===== src/rtl/imm_gen_pipe.sv =====
// RV32/RV64 immediate decoder feeding a DEPTH-entry output FIFO. Optional macro
// IMM_GEN_PIPE_ILLEGAL_EN adds a per-entry out_illegal flag.
module imm_gen_pipe #(
    parameter int XLEN  = 32,
    parameter int DEPTH = 4,
    parameter int TAG_W = 4
) (
    input  logic                     clk,
    input  logic                     rst_n,
    input  logic                     flush,
    input  logic                     in_valid,
    output logic                     in_ready,
    input  logic [31:0]              in_inst,
    input  logic [TAG_W-1:0]         in_tag,
    output logic                     out_valid,
    input  logic                     out_ready,
    output logic [XLEN-1:0]          out_imm,
    output logic [2:0]               out_fmt,
    output logic [TAG_W-1:0]         out_tag,
    output logic [$clog2(DEPTH):0]   count
`ifdef IMM_GEN_PIPE_ILLEGAL_EN
    ,
    output logic                     out_illegal
`endif
);

    localparam int AW = $clog2(DEPTH);
    localparam int CW = AW + 1;

    localparam logic [2:0] FMT_I    = 3'd0;
    localparam logic [2:0] FMT_S    = 3'd1;
    localparam logic [2:0] FMT_B    = 3'd2;
    localparam logic [2:0] FMT_U    = 3'd3;
    localparam logic [2:0] FMT_J    = 3'd4;
    localparam logic [2:0] FMT_SH   = 3'd5;
    localparam logic [2:0] FMT_NONE = 3'd7;

    typedef struct packed {
        logic [XLEN-1:0]  imm;
        logic [2:0]       fmt;
        logic [TAG_W-1:0] tag;
`ifdef IMM_GEN_PIPE_ILLEGAL_EN
        logic             illegal;
`endif
    } entry_t;

    logic [AW-1:0] wr_ptr_q, wr_ptr_d;
    logic [AW-1:0] rd_ptr_q, rd_ptr_d;
    logic [CW-1:0] count_q, count_d;
    entry_t        mem_q [DEPTH];
    entry_t        mem_d [DEPTH];
    entry_t        dec;
    entry_t        head;
    logic [31:0]   raw;
    logic          push;
    logic          pop;

    // Decode ahead of storage; raw is a 32-bit sign-extended immediate, widened by cast.
    always_comb begin
        dec     = '0;
        dec.tag = in_tag;
        dec.fmt = FMT_NONE;
        raw     = '0;
        unique case (in_inst[6:0])
            7'b0010011: begin
                if (in_inst[13:12] == 2'b01) begin
                    dec.fmt = FMT_SH;
                    raw     = (XLEN == 64) ? {26'b0, in_inst[25:20]} : {27'b0, in_inst[24:20]};
                end else begin
                    dec.fmt = FMT_I;
                    raw     = {{20{in_inst[31]}}, in_inst[31:20]};
                end
            end
            7'b0000011, 7'b1100111: begin
                dec.fmt = FMT_I;
                raw     = {{20{in_inst[31]}}, in_inst[31:20]};
            end
            7'b0100011: begin
                dec.fmt = FMT_S;
                raw     = {{20{in_inst[31]}}, in_inst[31:25], in_inst[11:7]};
            end
            7'b1100011: begin
                dec.fmt = FMT_B;
                raw     = {{19{in_inst[31]}}, in_inst[31], in_inst[7], in_inst[30:25],
                           in_inst[11:8], 1'b0};
            end
            7'b0110111, 7'b0010111: begin
                dec.fmt = FMT_U;
                raw     = {in_inst[31:12], 12'b0};
            end
            7'b1101111: begin
                dec.fmt = FMT_J;
                raw     = {{11{in_inst[31]}}, in_inst[31], in_inst[19:12], in_inst[20],
                           in_inst[30:21], 1'b0};
            end
            default: begin
                dec.fmt = FMT_NONE;
                raw     = '0;
            end
        endcase
`ifdef IMM_GEN_PIPE_ILLEGAL_EN
        if (in_inst[1:0] != 2'b11) begin
            dec.fmt = FMT_NONE;
            raw     = '0;
        end
        dec.illegal = (dec.fmt == FMT_NONE);
`endif
        dec.imm = XLEN'($signed(raw));
    end

    // Handshake: a transfer happens on a rising edge where valid && ready are both high;
    // in_ready depends only on count, so a full FIFO never accepts even while popping.
    assign push = in_valid && in_ready;
    assign pop  = out_valid && out_ready;

    always_comb begin
        wr_ptr_d = wr_ptr_q;
        rd_ptr_d = rd_ptr_q;
        count_d  = count_q;
        mem_d    = mem_q;
        if (flush) begin
            wr_ptr_d = '0;
            rd_ptr_d = '0;
            count_d  = '0;
        end else begin
            if (push) begin
                mem_d[wr_ptr_q] = dec;
                wr_ptr_d        = wr_ptr_q + AW'(1);
            end
            if (pop) begin
                rd_ptr_d = rd_ptr_q + AW'(1);
            end
            unique case ({push, pop})
                2'b10:   count_d = count_q + CW'(1);
                2'b01:   count_d = count_q - CW'(1);
                default: count_d = count_q;
            endcase
        end
    end

    always_ff @(posedge clk or negedge rst_n) begin
        if (!rst_n) begin
            wr_ptr_q <= '0;
            rd_ptr_q <= '0;
            count_q  <= '0;
            for (int i = 0; i < DEPTH; i++) begin
                mem_q[i] <= '0;
            end
        end else begin
            wr_ptr_q <= wr_ptr_d;
            rd_ptr_q <= rd_ptr_d;
            count_q  <= count_d;
            mem_q    <= mem_d;
        end
    end

    // Storage is zeroed by reset, so the head read shows all-zero outputs while in reset.
    assign head      = mem_q[rd_ptr_q];
    assign out_imm   = head.imm;
    assign out_fmt   = head.fmt;
    assign out_tag   = head.tag;
    assign out_valid = (count_q != '0);
    assign in_ready  = (count_q != CW'(DEPTH));
    assign count     = count_q;
`ifdef IMM_GEN_PIPE_ILLEGAL_EN
    assign out_illegal = head.illegal;
`endif

endmodule


===== config.mk =====
export PLATFORM = ihp-sg13g2
export DESIGN_NAME = imm_gen_pipe
export DESIGN_NICKNAME = d
export VERILOG_FILES = /design/src/rtl/imm_gen_pipe.sv
export SDC_FILE = /design/constraint.sdc
export NUM_CORES = 1
export LEC_CHECK = 0
export ABC_AREA = 1
export BUFFER_PORTS_ARGS = -buffer_cell sg13g2_buf_2
export CAP_MARGIN = 20
export CORE_MARGIN = 30
export CORE_UTILIZATION = 50
export CTS_CLUSTER_DIAMETER = 100
export DETAILED_ROUTE_END_ITERATION = 10
export PLACE_DENSITY = 0.71
export SLEW_MARGIN = 20
export SYNTH_ARGS = -nofsm -noshare
export SYNTH_HDL_FRONTEND = slang
export SYNTH_SLANG_ARGS = --single-unit

===== constraint.sdc =====
create_clock -name clk -period 3.07 [get_ports clk]
set_clock_uncertainty 0.1 [all_clocks]
set_input_delay 0.307 -clock clk [delete_from_list [all_inputs] [get_ports clk]]
set_output_delay 0.307 -clock clk [all_outputs]
set_load 0.05 [all_outputs]

Word-level counts from Yosys, hierarchy flattened

Index checks and enable logic that the tools add are counted.
W data, S select, Z words.

Register bits: 163
Memories: 0
Output and inout bits: 44
Bits in read-only memories: 0
Memory bits (writable): 0
Bits in latches: 0
Input bits: 41

Bitwise operators: 3
Equality and inequality tests: 12
Divide/modulo/power cells: 0
Reductions and logical operators: 10
Shifts and indexed selects: 0
$lt $le $gt $ge: 3
$add $sub $neg: 4
Multiplexer cells: 16
Multipliers: 0

Operators by type and width:

| operator              | number |
|---|---|
| $pmux W32 S6          | 1 |
| $bwmux W156           | 1 |
| $mux W39              | 3 |
| $bmux W39 S2          | 1 |
| $demux W39 S2         | 1 |
| $mux W32              | 1 |
| $eq A7 B7 Y1 const B  | 3 |
| $pmux W3 S6           | 1 |
| $eq A7 B5 Y1 const B  | 2 |
| $eq A7 B6 Y1 const B  | 2 |
| $mux W2               | 4 |
| $eq A7 B2 Y1 const B  | 1 |
| $ge A3 B3 Y1 const B  | 2 |
| $mux W3               | 2 |
| $not A2 Y3            | 2 |
| $pmux W3 S2           | 1 |
| $reduce_bool A3 Y1    | 2 |
| $add A2 B1 Y2 const B | 2 |
| $eq A2 B1 Y1 const B  | 2 |
| $reduce_bool A2 Y1    | 2 |
| $reduce_or A2 Y1      | 2 |
| $add A3 B1 Y3 const B | 1 |
| $logic_and A1 B1 Y1   | 3 |
| $lt A3 B1 Y1 const B  | 1 |
| other kinds (5)       | 5 |

Depth between registers and ports, before layout

Word-level depth: 6
Mapped depth: 12

Worst setup path before layout

No wires, ideal clock.

Path type: register -> register
From: register count_q[0], in the netlist count[0]
To: register mem_q[152] in the netlist's numbering
Data required time: 2.854 ns
Cell stages (with the launch flop): 11
Slack: 1.574 ns
Path buffers: 2
Data arrival time: 1.280 ns
Cells stage by stage: dfrbpq_1 > nor2_2 > nand2_2 > nand2_2 > inv_4 > nand3_1 > nor2_2 > buf_8 > buf_8 > nand2_1 > nand2_1

Longest elaborated chain between the ends: 3

Ends and longest elaborated chain:

| what                               | line | source |
|---|---|---|
| from (decl)                        | 49   | `logic [CW-1:0] count_q, count_d;` |
| from (signal assigned)             | 152  | `count_q <= count_d;` |
| $ne A3 B3 Y1                       | 163  | `assign in_ready = (count_q != CW'(DEPTH));` |
| net in_ready                       | 12   | `output logic in_ready,` |
| $logic_and A1 B1 Y1                | 113  | `assign push = in_valid && in_ready;` |
| $reduce_and A2 Y1 (no source line) | n/a  |  |
| to (signal assigned)               | 153  | `mem_q <= mem_d;` |
| to (decl)                          | 50   | `entry_t mem_q [DEPTH];` |

The timed path passes the listed nets, and every way through them passes these cells.
A chain may end at the register's enable or synchronous reset.

Worst setup path in the final report

From: register rd_ptr_q[1]
To: output port out_imm[9]

Longest elaborated chain between the ends: 4

Ends and longest elaborated chain:

| what                                         | line | source |
|---|---|---|
| from (decl)                                  | 48   | `logic [AW-1:0] rd_ptr_q, rd_ptr_d;` |
| from (signal assigned)                       | 151  | `rd_ptr_q <= rd_ptr_d;` |
| $not A2 Y3 (implied by the code)             | 158  | `assign head = mem_q[rd_ptr_q];` |
| $bmux W39 S2                                 | 158  |  |
| $mux W39 (implied by the code) (2 in series) | 158  |  |
| to (decl)                                    | 17   | `output logic [XLEN-1:0] out_imm,` |

Every way passes these cells. The select of a mux whose other input is x is not followed.

==> run metrics <==
r2r setup slk 1230 ps; htree depth 5; post-CTS sizing 0; Placed Instances 1139; Hold Fails Final Rpt 0; first-pass GRT wire length 49600 um; CP Class flip-flop to output pin; Gate Count Post-Synth 1003; total power 7.11 mW; initial antenna violation count 0; width of the die 234 um; synth top area cells dfrbpq_1 (53%), nand2_1 (21%), a21oi_1 (6.5%), a22oi_1 (2.9%), nor2_1 (2.8%); Metal3 Use GR 12.4%; crit path time final 2230 ps; Power per Cell Area 407 nW/um2; die area 54700 um2; worst-path fanout max 8; GR Layer Usage Metal4 0.183%; Total GRT Usage 7.79%; Yosys Warn Count 1; post-synth top area share 52.8%; post-synthesis simple-gate area fraction 28.7%; chip height 234 um; Starting Density 51.3%; dpl hpwl 24800 um; number of global-route vias before repair 7274; WP data required 2660 ps; Post-Syn Area 15100 um2; Final setup viols 0; worst flop-to-flop path startpoint count[0]$_DFFE_PN0P_; CP endpoint out_imm[9]; register area share after synthesis 52.8%; post-synthesis area per instance 15.1 um2; Worst Setup SP rd_ptr_q[1]$_DFFE_PN0P_; pin count of the biggest net entering global routing 17; Worst Setup End Kind output pin; nets 1232; largest family of logic cells by synthesized area simple AND/OR/NAND/NOR gates; post-route cell area 17500 um2; Clk Latency, worst-skew pair 370 ps; XOR/XNOR Fraction of Synth Area 0.0960%; drt pass-1 iters 5; RSZ-0062 raised after global routing false; outcome complete, but fails checks; total of max-cap violations 0; hold crit path type input port to flip-flop; Metal2 Usage GRT 19.3%; multiplexer share of the synthesized area 1.92%; Post-Route Utilization 59.3%; failing checks fanout limit; grt peak-use layer Metal2; clk slew on worst S/H paths 20 ps; r2r worst-path depth 11; Residual DRC 0; grt ovf 0; post-synthesis compound-gate area fraction 10.2%; number of diodes 0; Startpoint Class flip-flop; CTS tree built; Clock Tree Root buf_8; Cell Area, Placed 15900 um2; via count 7176; Setup TNS Final 0 ps; FMAX 0.448 GHz; initial DRC count 367; TritonCTS Buffers 49; max-fanout violation count 1; Avg Vias per Cell 6.02; ANT nets after route 0; Critical R2R Capture mem_q[55]$_DFFE_PN0P_; well tap count 0; Post-Syn Nets 1044; Slew Limit Headroom 86.0%; Seq cells post-synth 163; Syn-to-layout area delta 15.6%; Slew Limit Fails 0; Worst IR Drop VDD 9.69 mV; dominant cell type by area after synthesis dfrbpq_1; post-DR wirelength/cell 27.1 um; period utilization 72.8%; Core Footprint 29500 um2; LEAKAGE 855 nW; DRT Wirelength 32300 um; share of cells above drive strength 1 13.9%; count of cell types in the netlist 26; GPL Wtd Cong 0.515; I/O Buffers 84; Sink Count 163; Rows 45; clock buffer depth 3; Boundary Pins 85; Crit path arrival time 1830 ps; Worst Tran Pin Value 351 ps; Final Non-Filler Cells 1192
## sequential cells by signal, indices dropped and copies added (netlist names)
| register | flops |
|---|---|
| count | 3 |
| mem_q | 156 |
| rd_ptr_q | 2 |
| wr_ptr_q | 2 |
## repair_timing
item | 4_1_cts | 5_1_grt
hold buffers | 1 | 0
setup buffers | 0 | 0
endpoints found under the hold margin | 1 | 0
## kinds of logic after synthesis
logic type	Yosys count
AO/OA/AOI/OAI	159
XOR/XNOR	1
buffers and inverters	90
flip-flops	163
multiplexers	16
AND/OR/NAND/NOR	574
## through the flow
step                worst slack (ps)  hold slack, ps
finish                           836            58.8
detailed placement              1160             183
global route                     669            14.4
floorplan                       1570             171
CTS                              825            27.5
global placement                1220             182
## routing by layer
layer   part of all wire (%)  routed length [um]
Metal2                    52               17000
Metal3                    44               14200
Metal4                   3.6                1180
Metal5                 0.019                   6
## area by class of cell
class | instances | area (um2)
multi-input combinational | 750 | 6190
clock inverter | 3 | 16.3
clock buffer | 49 | 1500
timing repair buffer | 200 | 1620
inverter | 27 | 172
sequential | 163 | 7990
fill | 1579 | 12000
## worst max-delay path, cell delays in order, from the launching register on
cell and delay (ps):
dfrbpq_1 210, buf_1 200, buf_1 230, buf_1 220
buf_1 230, a21oi_1 70, a22oi_1 120, buf_2 180
## power by group
| part | switching, mW | internal (mW) |
|---|---|---|
| Sequential | 0.152 | 3.44 |
| Clock | 0.708 | 1.55 |
| Combinational | 0.858 | 0.401 |
| Total | 1.72 | 5.39 |
## layout by cell type (no fill, tap or decap)
master,n
o21ai_1,5
nand2_2,9
nor2_1,59
inv_4,3
mux2_1,16
dfrbpq_1,163
nand2_1,445
a21oi_2,6
a21oi_1,108
inv_2,5
nor2b_2,1
nor2b_1,11
buf_1,113
nor2_2,6
nand3_1,33
nand3b_1,1
xnor2_1,1
nand4_1,2
inv_1,22
buf_8,33
dlygate4sd3_1,1
buf_16,16
nor3_1,6
a22oi_1,40
nor3_2,1
buf_2,86
## synth_stat cells (all sizes together)
cell type,n
a21oi,114
a22oi,40
buf,63
dfrbpq,163
inv,27
mux2,16
nand2,454
nand3,33
nand3b,1
nand4,2
nor2,65
nor2b,12
nor3,7
o21ai,5
xnor2,1
## how the worst min path moves through the flow
stage	start	endpoint	slack (ps)	cells past startpoint
4_1_cts	in_tag[0]	mem_q[39]$_DFFE_PN0P_	30	2
3_5_place_dp	mem_q[144]$_DFFE_PN0P_	mem_q[144]$_DFFE_PN0P_	180	2
3_3_place_gp	mem_q[43]$_DFFE_PN0P_	mem_q[43]$_DFFE_PN0P_	180	2
2_1_floorplan	mem_q[136]$_DFFE_PN0P_	mem_q[136]$_DFFE_PN0P_	170	2
5_1_grt	in_tag[0]	mem_q[39]$_DFFE_PN0P_	10	2
6_report	in_tag[3]	mem_q[81]$_DFFE_PN0P_	60	2
Note: power is estimated with default switching activity, not from simulation.
